`config.mk`:
```
export PLATFORM = asap7
export DESIGN_NAME = clause_sched_ctrl
export DESIGN_NICKNAME = d
export VERILOG_FILES = /design/src/rtl/clause_sched_ctrl.sv
export SDC_FILE = /design/constraint.sdc
export NUM_CORES = 1
export LEC_CHECK = 0
export BUFFER_PORTS_ARGS = -buffer_cell BUFx2_ASAP7_75t_R
export CORE_AREA = 1.5 1.5 18.7 25.7
export CORNER = TC
export CTS_BUF_LIST = BUFx16f_ASAP7_75t_R
export CTS_CLUSTER_SIZE = 28
export DETAILED_ROUTE_END_ITERATION = 7
export DIE_AREA = 0 0 20.2 27.2
export PLACE_DENSITY = 0.93
export SLEW_MARGIN = 25
export SYNTH_ARGS = -nofsm -noshare
export SYNTH_HDL_FRONTEND = slang
export SYNTH_SLANG_ARGS = --single-unit
export TNS_END_PERCENT = 50
```
`constraint.sdc`:
```
# times in ps, capacitances in fF
create_clock -name clk -period 1609 [get_ports clk]
set_input_delay 80.45 -clock clk [delete_from_list [all_inputs] [get_ports clk]]
set_output_delay 80.45 -clock clk [all_outputs]
set_load 1 [all_outputs]
```
`src/rtl/clause_sched_ctrl.sv`:
```
// clause_sched_ctrl: per-image sequencer for the 8-PE convolution clause unit.
// For every clause it fetches the clause word, loads it, sweeps all patch
// positions (x serially, 8 y-rows in parallel), drains the pipeline and
// captures the OR-reduced clause output into clause_vec.
// Optional build macro: CLAUSE_SKIP_EN -- an all-zero clause word skips RUN
// and DRAIN and stores a 0 for that clause.
module clause_sched_ctrl #(
  parameter int unsigned IMG_WIDTH  = 32,
  parameter int unsigned IMG_HEIGHT = 32,
  parameter int unsigned CLAUSEN    = 10,
  parameter int unsigned CLAUSE_W   = 256,
  parameter int unsigned LAT        = 4
) (
  input  logic                         clk,
  input  logic                         rst,
  input  logic                         start,
  input  logic [2:0]                   patch_size,
  input  logic [2:0]                   stride,
  output logic                         busy,
  output logic                         done,
  output logic                         cfg_err,
  output logic                         mem_req,
  output logic [$clog2(CLAUSEN)-1:0]   mem_addr,
  input  logic                         mem_ack,
  input  logic [CLAUSE_W-1:0]          mem_data,
  output logic [CLAUSE_W-1:0]          clause_write,
  output logic                         valid,
  output logic                         img_rst,
  output logic                         clause_act,
  output logic [7:0]                   pe_en,
  output logic [7:0]                   x_pos,
  output logic [7:0]                   y_base,
  input  logic                         clause_op_in,
  output logic [CLAUSEN-1:0]           clause_vec
);

  localparam int unsigned AW  = $clog2(CLAUSEN);
  localparam int unsigned PW  = 9;   // position register width
  localparam int unsigned CW  = 10;  // compare width, one guard bit over PW
  localparam int unsigned LCW = 4;   // drain counter width (LAT <= 15)

  typedef enum logic [2:0] {
    S_IDLE,
    S_FETCH,
    S_LOAD,
    S_RUN,
    S_DRAIN,
    S_STORE,
    S_FIN
  } state_e;

  state_e                state_q;
  logic [2:0]            p_q;
  logic [2:0]            s_q;
  logic [AW-1:0]         idx_q;
  logic [LCW-1:0]        cnt_q;
  logic [PW-1:0]         x_q;
  logic [PW-1:0]         y_q;
  logic                  busy_q;
  logic                  done_q;
  logic                  cfg_err_q;
  logic                  mem_req_q;
  logic [CLAUSE_W-1:0]   word_q;
  logic                  valid_q;
  logic                  img_rst_q;
  logic                  act_q;
  logic [7:0]            pe_q;
  logic [CLAUSEN-1:0]    vec_q;

  logic [PW-1:0]         x_d;
  logic [PW-1:0]         y_d;
  logic [7:0]            pe_d;
  logic [7:0]            pe_first_c;
  logic                  run_last_c;
  logic                  cfg_ok_c;
  logic                  skip_c;
  logic                  word_zero_c;
  logic [CW-1:0]         x_step_c;
  logic [CW-1:0]         y_step_c;

  // Row-enable mask for a PE group whose first row sits at y.
  function automatic logic [7:0] pe_mask(input logic [PW-1:0] y,
                                         input logic [2:0]    s,
                                         input logic [2:0]    p);
    logic [7:0] m;
    m = '0;
    for (int k = 0; k < 8; k++) begin
      m[k] = (CW'(y) + CW'(k) * CW'(s) + CW'(p)) <= CW'(IMG_HEIGHT);
    end
    return m;
  endfunction

  // Start-time configuration legality.
  always_comb begin
    cfg_ok_c = ((patch_size == 3'd3) || (patch_size == 3'd5) ||
                (patch_size == 3'd7)) &&
               (stride >= 3'd1) && (stride <= 3'd4);
  end

  // Empty-clause detection on the incoming and on the held clause word.
  always_comb begin
    word_zero_c = 1'b0;
    skip_c      = 1'b0;
`ifdef CLAUSE_SKIP_EN
    word_zero_c = (mem_data == '0);
    skip_c      = (word_q == '0);
`endif
  end

  // Next sweep position: step x by stride, or wrap x and move to the next 8-row group.
  always_comb begin
    x_step_c   = CW'(x_q) + CW'(s_q) + CW'(p_q);
    y_step_c   = CW'(y_q) + CW'({s_q, 3'b000});
    run_last_c = 1'b0;
    x_d        = x_q;
    y_d        = y_q;
    if (x_step_c <= CW'(IMG_WIDTH)) begin
      x_d = PW'(CW'(x_q) + CW'(s_q));
    end else begin
      x_d        = '0;
      y_d        = y_step_c[PW-1:0];
      run_last_c = (y_step_c + CW'(p_q)) > CW'(IMG_HEIGHT);
    end
    pe_d       = pe_mask(y_d, s_q, p_q);
    pe_first_c = pe_mask('0, s_q, p_q);
  end

  // Sequencer state machine with registered outputs.
  always_ff @(posedge clk or posedge rst) begin
    if (rst) begin
      state_q   <= S_IDLE;
      p_q       <= '0;
      s_q       <= '0;
      idx_q     <= '0;
      cnt_q     <= '0;
      x_q       <= '0;
      y_q       <= '0;
      busy_q    <= 1'b0;
      done_q    <= 1'b0;
      cfg_err_q <= 1'b0;
      mem_req_q <= 1'b0;
      word_q    <= '0;
      valid_q   <= 1'b0;
      img_rst_q <= 1'b0;
      act_q     <= 1'b0;
      pe_q      <= '0;
      vec_q     <= '0;
    end else begin
      done_q    <= 1'b0;
      cfg_err_q <= 1'b0;
      valid_q   <= 1'b0;
      img_rst_q <= 1'b0;
      unique case (state_q)
        S_IDLE: begin
          if (start) begin
            if (cfg_ok_c) begin
              p_q       <= patch_size;
              s_q       <= stride;
              idx_q     <= '0;
              vec_q     <= '0;
              busy_q    <= 1'b1;
              mem_req_q <= 1'b1;
              state_q   <= S_FETCH;
            end else begin
              cfg_err_q <= 1'b1;
            end
          end
        end
        S_FETCH: begin
          if (mem_ack) begin
            word_q    <= mem_data;
            mem_req_q <= 1'b0;
            valid_q   <= 1'b1;
            img_rst_q <= 1'b1;
            act_q     <= ~word_zero_c;
            x_q       <= '0;
            y_q       <= '0;
            pe_q      <= '0;
            state_q   <= S_LOAD;
          end
        end
        S_LOAD: begin
          if (skip_c) begin
            state_q <= S_STORE;
          end else begin
            pe_q    <= pe_first_c;
            state_q <= S_RUN;
          end
        end
        S_RUN: begin
          if (run_last_c) begin
            pe_q    <= '0;
            cnt_q   <= '0;
            state_q <= S_DRAIN;
          end else begin
            x_q  <= x_d;
            y_q  <= y_d;
            pe_q <= pe_d;
          end
        end
        S_DRAIN: begin
          if (cnt_q == LCW'(LAT - 1)) begin
            act_q   <= 1'b0;
            state_q <= S_STORE;
          end else begin
            cnt_q <= cnt_q + LCW'(1);
          end
        end
        S_STORE: begin
          vec_q[idx_q] <= clause_op_in & ~skip_c;
          if (idx_q == AW'(CLAUSEN - 1)) begin
            done_q  <= 1'b1;
            busy_q  <= 1'b0;
            state_q <= S_FIN;
          end else begin
            idx_q     <= idx_q + AW'(1);
            mem_req_q <= 1'b1;
            state_q   <= S_FETCH;
          end
        end
        S_FIN: begin
          state_q <= S_IDLE;
        end
        default: begin
          state_q <= S_IDLE;
        end
      endcase
    end
  end

  assign busy         = busy_q;
  assign done         = done_q;
  assign cfg_err      = cfg_err_q;
  assign mem_req      = mem_req_q;
  assign mem_addr     = idx_q;
  assign clause_write = word_q;
  assign valid        = valid_q;
  assign img_rst      = img_rst_q;
  assign clause_act   = act_q;
  assign pe_en        = pe_q;
  assign x_pos        = x_q[7:0];
  assign y_base       = y_q[7:0];
  assign clause_vec   = vec_q;

endmodule

```
==> results.ini, run 1 <==
[status]
status = finished clean

[critical_path]
cp-end-kind = flip-flop
crit_fanout = 21
critical_path.reg2reg.startpoint = s_q[1]
r2r_cells = 19
cp.arrival_ps = 1051
r2r-end = pe_en[7]
worstSetupStartpointType = flip-flop
crit_required_ps = 1661
ff2ff_setup_slack_ps = 611
crit_type = flip-flop to flip-flop

[final_layout]
nNetsFinal = 2749
drive_gt1_frac = 0.506
fin_cells = 2647
multiInputGateArea_um2 = 92.3
final_cell_mix = BUFx2, INVx1, TIEHIx1
antenna_cells = 0
nFillCells = 1801
final_common_cell = BUFx2
synthToLayoutAreaGrowth_pct = 26.8
ff_latch_area_um2 = 117

[global_routing]
grt_pass1_wl_um = 9340
grt_max_degree = 163
grt_use_total = 0.134
grt_pass1_vias = 16500
overflow = 0

[power_and_ir_drop]
power_frac_clock = 0.114
combPwrFrac = 0.561
p_leak_nw = 221
internal_power_mw = 0.847
swShare = 0.367
p_seq_frac = 0.326
power_switching_mw = 0.492
p_per_area_mw_per_mm2 = 4550
irDropWorstVdd_uv = 1330

[clock_tree]
post-cts-setup-buffers = 0
tritoncts = done
cts_resized = 0
cts_made_buffers = 16
clock_path_buffers = 3
htreeDepth = 1
cts_root_buf = BUFx16f
cts_hold_buf = 0
cts_sinks = 309
clock_latency_ps = 73
clk_pin_slew_ps = 20

[worst_hold_path]
hp-start = patch_size[2]
hp-class = primary input to flip-flop
holdPathStages = 2
min_to = p_q[2]

[drt]
post_drt_wl_per_cell_um = 2.40
num_vias = 18200
vias_per_cell = 6.87
drtAntennaViolNets = 0
drcViolationCount = 0
first_pass_iters = 8
wirelength_um = 6340
detail_route.iter0.violations = 459

[floorplanning]
die-area_um2 = 549
die_x_um = 20.2
die_h_um = 27.2
fp-row-count = 89
core_um2 = 413
boundaryPins = 568
initial_core_util = 0.562

[timing]
rsz0062_at_grt = no
slew_viol_final = 0
hold_violations = 0
clock.fmax_mhz = 1000
finalSetupViolations = 0
fin_crit_sh = 0.621
final.setup.tns_ps = 0
period_needed_ps = 998
max_slew_margin = 0.309
worst_slew_pin_slew_ps = 221
skew_ps = 7.80

[logic_synthesis]
netlist_area_um2 = 232
synth_cell_types = 45
synth_cells = 1648
synth_warnings = 1
syn_avg_cell_area_um2 = 0.141
synth_seq_cells = 309
async_flop_share = 1.00
ys_seq_area_frac = 0.505
ys.flop_type = DFFASRHQNx1

[placed_design]
port_buffers = 562
dp.cells = 2618
hpwlAfterDp_um = 5020
gp_congestion = 0.624

[flow_run]
drv_cap = 0

[critical path, cell delays in order, from the launching register on]
cell         delay [ps]
DFFASRHQNx1         135
INVx1                86
FAx1                 70
FAx1                 98
FAx1                 91
NAND2x1              26
NOR3x1               24
OA211x2              40
AOI211x1             49
AND3x1               39
AO21x1               20
XNOR2x2              39
FAx1                 42
INVx1                24
FAx1                 54
OR5x1                50
AOI22x1              20
OA211x2              30
OR3x1                16
AO21x1               18
[synth_stat cells, types with 3 or more instances]
| cell type | instances | share of area |
|---|---|---|
| INVx1 | 336 | 0.063 |
| AOI211x1 | 3 | 0.0023 |
| NOR3x1 | 5 | 0.0035 |
| AO22x1 | 4 | 0.0023 |
| AND3x1 | 32 | 0.012 |
| OAI22x1 | 3 | 0.0019 |
| OA21x2 | 287 | 0.13 |
| AO21x1 | 49 | 0.018 |
| NAND2x1 | 28 | 0.011 |
| FAx1 | 20 | 0.018 |
| XNOR2x2 | 24 | 0.017 |
| AOI21x1 | 6 | 0.0030 |
| OA211x2 | 12 | 0.0060 |
| OR4x1 | 8 | 0.0035 |
| OR2x2 | 267 | 0.10 |
| OR3x1 | 35 | 0.013 |
| NOR2x1 | 25 | 0.0094 |
| BUFx6f | 3 | 0.0019 |
| BUFx2 | 92 | 0.029 |
| AO221x1 | 8 | 0.0050 |
| AO32x1 | 8 | 0.0040 |
| AND2x2 | 33 | 0.012 |
| OAI21x1 | 17 | 0.0086 |
| XOR2x2 | 3 | 0.0021 |
| DFFASRHQNx1 | 309 | 0.51 |
| MAJx2 | 9 | 0.0051 |
[through the flow]
stage               utilization  hold slack (ps)  setup WS, ps  total power [mW]  instance area [µm²]
floorplan                     -             55.1           672             0.992                  246
global placement          0.691             57.0           649              1.16                  285
detailed placement        0.695             57.6           623              1.18                  287
CTS                       0.709             24.7           613              1.33                  293
global route              0.712             26.9           581              1.38                  294
finish                    0.712             30.4           611              1.34                  294
[routing by layer]
| layer | vias to the layer above | track usage | wire [µm] |
|---|---|---|---|
| M1 | 6363 | - | - |
| M2 | 9636 | 0.263 | 1760 |
| M3 | 1820 | 0.278 | 3050 |
| M4 | 356 | 0.0692 | 1120 |
| M5 | 4 | 0.0474 | 407 |
| M6 | 0 | 0 | 0 |
| M7 | - | 0 | 0 |
[flip-flops by register name, summed over array words and instances, names as in the netlist]
signal / count
clause_act: 1
busy: 1
state_q: 3
mem_req: 1
x_q: 6
clause_vec: 10
img_rst: 1
pe_en: 8
cnt_q: 4
y_q: 6
cfg_err: 1
done: 1
mem_addr: 4
s_q: 3
p_q: 3
clause_write: 256
[cells by family (layout without fill, tap and decap cells)]
logic type	Yosys count	after routing	share of synthesized area
other	2	317	0.000377
xor gates and xnor gates	29	29	0.0202
AOI/OAI and AO/OA	405	405	0.185
buffers and inverters	433	939	0.0960
DFF	309	309	0.505
and+or+nand+nor	441	441	0.170
adders and majority gates	29	29	0.0227
[final cells by class]
class                           count  share of cell area
Clock inverter                      8             0.00198
Sequential cell                   309               0.399
Tap cell                          178              0.0177
Tie cell                          317              0.0472
Clock buffer                       17              0.0186
Multi-Input combinational cell    904               0.314
Inverter                          337              0.0508
Timing Repair Buffer              577               0.151
[power groups by stage]
stage	combinational (mW)	sequential [mW]	clock, mW
6_report	0.751	0.436	0.152
5_1_grt	0.779	0.441	0.159
3_3_place_gp	0.717	0.442	0
2_1_floorplan	0.560	0.432	0
3_5_place_dp	0.735	0.444	0
4_1_cts	0.739	0.439	0.153
[how the worst max path moves through the flow]
stage	start	end	slack [ps]
after global routing	s_q[1]	pe_en[7]	581
after CTS	s_q[1]	pe_en[7]	613
after detailed placement	s_q[1]	pe_en[7]	623
after floorplan	rst	busy	672
final	s_q[1]	pe_en[7]	611
after global placement	s_q[1]	pe_en[7]	649
Power figures use the tool's default switching activity.
==> run 2, diff against run 1 <==
- CORE_AREA: 1.5 1.5 18.7 25.7 -> 1.5 1.5 19.3 26.6
- DIE_AREA: 0 0 20.2 27.2 -> 0 0 20.8 28.1
- PLACE_DENSITY: 0.93 -> 0.88
- clock period: 1609 -> 970 ps (I/O delays scaled with it)
==> results.ini, run 2 (same netlist as run 1, synthesis figures left out) <==
[status]
status = finished clean

[critical_path]
crit_fanout = 9  ; -57%
ff2ff_setup_slack_ps = 82  ; -528 ps
cp-end-kind = flip-flop
cpLargestDelayFamily = adder cells
critPathSlowestCell = FAx1
critical_path_buf_inv_count = 3  ; +1
crit_type = flip-flop to flip-flop
r2r-end = pe_en[7]
path_cells = INVx1 > FAx1 > MAJx2 > INVx1 > FAx1 > NAND2x1 > NOR3x1 > OA211x2 > AOI211x1 > AND3x1 > AO21x1 > XNOR2x2 > FAx1 > INVx1 > FAx1 > OR5x1 > AOI22x1 > OA211x2 > OR3x1 > AO21x1
crit_top_cell = FAx1
r2r_cells = 20  ; +1
worstSetupStartpointType = flip-flop
cp.arrival_ps = 939  ; -112 ps
crit_required_ps = 1021  ; -640 ps
max_stage_delay_ps = 127  ; -8 ps
critical_path.reg2reg.startpoint = s_q[1]

[final_layout]
synthToLayoutAreaGrowth_pct = 27.0
nFillCells = 2030  ; +13%
fin_area_um2 = 294  ; +0.12%
final_util = 0.667  ; -0.0454
antenna_cells = 0  ; unchanged
largest_register_ffs = 256  ; unchanged
nNetsFinal = 2754  ; +0.18%
drive_gt1_frac = 0.508  ; +0.00140
final_cell_mix = BUFx2, INVx1, TIEHIx1
final_common_cell = BUFx2
fin_cells = 2660  ; +0.49%

[timing]
fin_crit_sh = 0.915  ; +0.294
slew_viol_final = 0  ; unchanged
worst_slew_pin_slew_ps = 253  ; +31.8 ps
finalSetupViolations = 0  ; unchanged
final.setup.tns_ps = 0  ; unchanged
whs_ps = 3.55  ; -26.9 ps
hold_violations = 0  ; unchanged
skew_ps = 6.69  ; -1.11 ps
postLayoutSetupSlackWorst_ps = 82.5  ; -528 ps
period_needed_ps = 888  ; -111 ps
clock.fmax_mhz = 1130  ; +12%
rsz0062_at_grt = no
max_slew_margin = 0.210  ; -0.0993

[drt]
num_vias = 18100  ; -0.43%
wirelength_um = 6480  ; +2.1%
drtAntennaViolNets = 0  ; unchanged
drcViolationCount = 0  ; unchanged
detail_route.iter0.violations = 556  ; +21%
post_drt_wl_per_cell_um = 2.43  ; +1.6%
route.m3.wl_um = 3100  ; +1.5%
first_pass_iters = 4  ; -4
vias_per_cell = 6.80  ; -0.92%
m2Wirelength_um = 1830  ; +3.8%
dr_wl_m4_um = 1080  ; -3.5%

[power_and_ir_drop]
p_leak_nw = 220  ; -0.37%
power_mw = 2.22  ; +66%
irDropWorstVdd_uv = 2050  ; +54%
p_per_area_mw_per_mm2 = 7540  ; +66%

[clock_tree]
htreeDepth = 1  ; unchanged
tritoncts = done
cts_made_buffers = 17  ; +1
post-cts-setup-buffers = 0  ; unchanged
clock_latency_ps = 71  ; -2 ps
cts_sinks = 309  ; unchanged
clock_path_buffers = 3  ; unchanged
cts_root_buf = BUFx16f
clk_pin_slew_ps = 19  ; about the same

[floorplanning]
fp-row-count = 92  ; +3.4%
core_um2 = 441  ; +6.9%
boundaryPins = 568  ; unchanged
initial_core_util = 0.525  ; -0.0365
die_h_um = 28.1  ; +3.3%
die_x_um = 20.8  ; +3.0%
die-area_um2 = 584  ; +6.4%

[placed_design]
hpwlAfterDp_um = 5060  ; +0.81%
port_buffers = 562  ; unchanged
dp.cells = 2623  ; +0.19%
gp_congestion = 0.617  ; -1.2%
post-place-ws_ps = 104  ; -518 ps
place_area_um2 = 286  ; -0.36%

[worst_hold_path]
hp-class = primary input to async pin

[global_routing]
grt_pass1_vias = 16500  ; -0.18%
grt_pass1_wl_um = 9580  ; +2.6%
grt_max_degree = 146  ; -10%
grt_use_total = 0.128  ; -0.00537
overflow = 0  ; unchanged

[flow_run]
drv_cap = 0  ; unchanged

-- run 2: timing repair --
action                                 in CTS  in global routing
endpoints found under the hold margin       5                  0
hold buffers                                5                  0
gates resized for setup                     0                  0
-- run 2: per-layer routing --
layer | share of wire | GRT usage
M2 | 0.28 | 0.254
M4 | 0.17 | 0.0610
M3 | 0.48 | 0.263
M5 | 0.072 | 0.0525
M7 | 0 | 0
M6 | 0 | 0
-- run 2: worst max-delay path by stage --
stage,to,from,slack [ps],depth (start not counted)
3_3_place_gp,pe_en[7],s_q[1],133,20
4_1_cts,pe_en[7],s_q[1],93,20
3_5_place_dp,pe_en[7],s_q[1],104,20
6_report,pe_en[7],s_q[1],82,20
5_1_grt,pe_en[7],s_q[1],59,20
2_1_floorplan,busy,rst,65,1
-- run 2: final cells by class --
cell class              instances  area [µm²]  area share
clock inverters                11        1.02     0.00347
tie cells                     317        13.9      0.0471
well taps                     184        5.37      0.0182
repair buffers                581        44.3       0.150
inverters                     337        14.9      0.0507
flip-flops and latches        309         117       0.398
multi-input cells             904        92.3       0.314
clock buffers                  17        5.45      0.0185
-- run 2: power by group --
| group | total (mW) | internal [mW] | switching (mW) |
|---|---|---|---|
| combinational | 1.24 | 0.630 | 0.614 |
| sequential | 0.718 | 0.646 | 0.0718 |
| clock | 0.257 | 0.126 | 0.131 |
| total | 2.22 | 1.40 | 0.817 |
==> run 3, diff against run 2 <==
- CORE_AREA: 1.5 1.5 19.3 26.6 -> 1.5 1.5 20.2 27.8
- DIE_AREA: 0 0 20.8 28.1 -> 0 0 21.7 29.3
- PLACE_DENSITY: 0.88 -> 0.85
- clock period: 970 -> 803 ps (I/O delays scaled with it)
==> results.ini, run 3 (same netlist as run 1, synthesis figures left out) <==
[timing]
finalSetupViolations = 0  ; unchanged
skew_ps = 7.80  ; +1.11 ps
final.setup.tns_ps = 0  ; unchanged
clock.fmax_mhz = 1280  ; +13%
whs_ps = 3.43  ; -0.119 ps
max_slew_margin = 0.348  ; +0.139
worst_slew_pin_slew_ps = 209  ; -44.3 ps
period_needed_ps = 784  ; -104 ps
postLayoutSetupSlackWorst_ps = 19.4  ; -63.1 ps
slew_viol_final = 0  ; unchanged
fin_crit_sh = 0.976  ; +0.0609
hold_violations = 0  ; unchanged

[placed_design]
place_area_um2 = 287  ; +0.54%
gp_congestion = 0.611  ; -0.88%
port_buffers = 562  ; unchanged
hpwlAfterDp_um = 5050  ; -0.18%
post-place-ws_ps = -25.9  ; -130 ps

[floorplanning]
die_h_um = 29.3  ; +4.3%
fp-row-count = 96  ; +4.3%
core_um2 = 484  ; +9.7%
die_x_um = 21.7  ; +4.3%
die-area_um2 = 636  ; +8.8%
initial_core_util = 0.479  ; -0.0466
boundaryPins = 568  ; unchanged

[drt]
detail_route.iter0.violations = 454  ; -18%
post_drt_wl_per_cell_um = 2.38  ; -2.4%
drcViolationCount = 0  ; unchanged
num_vias = 18500  ; +2.0%
first_pass_iters = 4  ; unchanged
vias_per_cell = 6.77  ; -0.54%
wirelength_um = 6480  ; about the same
drtAntennaViolNets = 0  ; unchanged

[final_layout]
drive_gt1_frac = 0.519  ; +0.0113
fin_area_um2 = 299  ; +1.7%
nNetsFinal = 2812  ; +2.1%
final_cell_mix = BUFx2, INVx1, TIEHIx1
synthToLayoutAreaGrowth_pct = 29.2
antenna_cells = 0  ; unchanged
largest_register_ffs = 256  ; unchanged
final_common_cell = BUFx2

[power_and_ir_drop]
p_seq_frac = 0.318  ; -0.005
power_switching_mw = 0.999  ; +22%
combPwrFrac = 0.566  ; +0.005
p_per_area_mw_per_mm2 = 9040  ; +20%
internal_power_mw = 1.71  ; +22%
power_frac_clock = 0.117  ; about the same
p_leak_nw = 225  ; +2.1%
swShare = 0.369  ; +0.000773
irDropWorstVdd_uv = 2630  ; +28%

[critical_path]
critical_path.reg2reg.startpoint = x_q[0]
critPathSlowestCell = DFFASRHQNx1
path_cells = NOR2x1 > FAx1 > BUFx3 > MAJx2 > INVx1 > FAx1 > NAND2x1 > NOR3x1 > OR4x1 > NAND3x2 > AND3x1 > AO21x1 > XNOR2x2 > FAx1 > INVx1 > FAx1 > OR5x1 > AOI22x1 > OA211x2 > OR3x1 > AO21x1
crit_top_cell = FAx1
worstSetupStartpointType = flip-flop
r2r_cells = 21  ; +5.0%
cp-end-kind = flip-flop
r2r-end = pe_en[7]
cp.arrival_ps = 837  ; -102 ps
max_stage_delay_ps = 67  ; -61 ps
crit_type = flip-flop to flip-flop
crit_fanout = 5  ; -4
crit_required_ps = 856  ; -165 ps
ff2ff_setup_slack_ps = 19  ; -63 ps

[clock_tree]
cts_root_buf = BUFx16f
tritoncts = done
htreeDepth = 1  ; unchanged
cts_sinks = 309  ; unchanged
clk_pin_slew_ps = 18  ; about the same
clock_latency_ps = 72  ; about the same
cts_resized = 0  ; unchanged
clock_path_buffers = 3  ; unchanged
cts_made_buffers = 17  ; unchanged

[global_routing]
grt_pass1_vias = 16800  ; +2.0%
grt_pass1_wl_um = 9610  ; +0.26%
grt_max_degree = 160  ; +9.6%
grt_use_total = 0.117  ; -0.0114
overflow = 0  ; unchanged

[status]
status = finished clean

[worst_hold_path]
holdPathStages = 3
min_to = clause_write[14]
hp-start = mem_data[14]
hp-class = primary input to flip-flop

[flow_run]
drv_cap = 0  ; unchanged

==> run 3: cell types whose count changed in the layout (fill, tap and decap cells not counted) <==
| cell | change |
|---|---|
| BUFx10 | +1 |
| BUFx16f | +2 |
| BUFx2 | +43 |
| BUFx24 | -1 |
| BUFx3 | +15 |
| BUFx6f | -2 |
| CKINVDCx5p33 | -1 |
| CKINVDCx8 | +1 |
| INVx1 | +1 |
| INVx2 | -1 |
| INVx4 | +1 |
| INVx5 | +1 |
| INVx6 | -2 |
| INVx8 | +2 |
==> run 3: worst max-delay path by stage <==
stage                start        to  slack, ps  depth (start not counted)
detailed placement  x_q[0]  pe_en[7]        -26                         19
global placement    x_q[0]  pe_en[7]          3                         19
floorplan           s_q[0]  pe_en[7]        -43                         22
CTS                 x_q[0]  pe_en[7]          2                         21
finish              x_q[0]  pe_en[7]         19                         21
global route        x_q[0]  pe_en[7]         -4                         21
==> run 3: worst max-delay path, delay by kind of cell (launching register included) <==
kind	cells	cell delay, ps
AND/OR/NAND/NOR	8	251
flip-flops	1	67
XOR/XNOR	1	39
adder cells (fa/ha/maj)	5	249
AO/OA/AOI/OAI	4	87
buffers and inverters	3	66
==> run 3: power by group through the flow <==
stage          Sequential (mW)  Combinational [mW]  Clock, mW
2_1_floorplan            0.860                1.12          0
4_1_cts                  0.861                1.51      0.319
5_1_grt                  0.869                1.59      0.331
6_report                 0.860                1.53      0.316
3_5_place_dp             0.873                1.49          0
3_3_place_gp             0.868                1.47          0
==> run 3: cell type report <==
class / instances / area, µm²
clock buffers: 17 / 5.45
clock inverters: 13 / 1.20
fillers: 2197 / 185
inverters: 337 / 15.0
multi-input cells: 904 / 92.3
flip-flops and latches: 309 / 117
well taps: 192 / 5.60
tie cells: 317 / 13.9
repair buffers: 639 / 48.8
==> run 3: per-stage QoR <==
stage	utilization	power, mW	cells
2_1_floorplan	-	1.98	1963
3_3_place_gp	0.592	2.34	2638
3_5_place_dp	0.593	2.37	2640
4_1_cts	0.613	2.69	2708
5_1_grt	0.618	2.79	2728
6_report	0.618	2.71	2728
==> run 3: repair_timing <==
item | in CTS | in global routing
hold endpoints to repair | 43 | 38
setup endpoints to repair | 4 | 3
hold buffers | 37 | 11
pin swaps | 1 | 4
setup buffers | 1 | 6
==> run 3: per-layer routing <==
metal / track usage / wire (µm) / share of wire
M2: 0.240 / 1950 / 0.30
M3: 0.240 / 3160 / 0.49
M4: 0.0522 / 964 / 0.15
M5: 0.0417 / 403 / 0.062
M6: 0 / 0 / 0
M7: 0 / 0 / 0
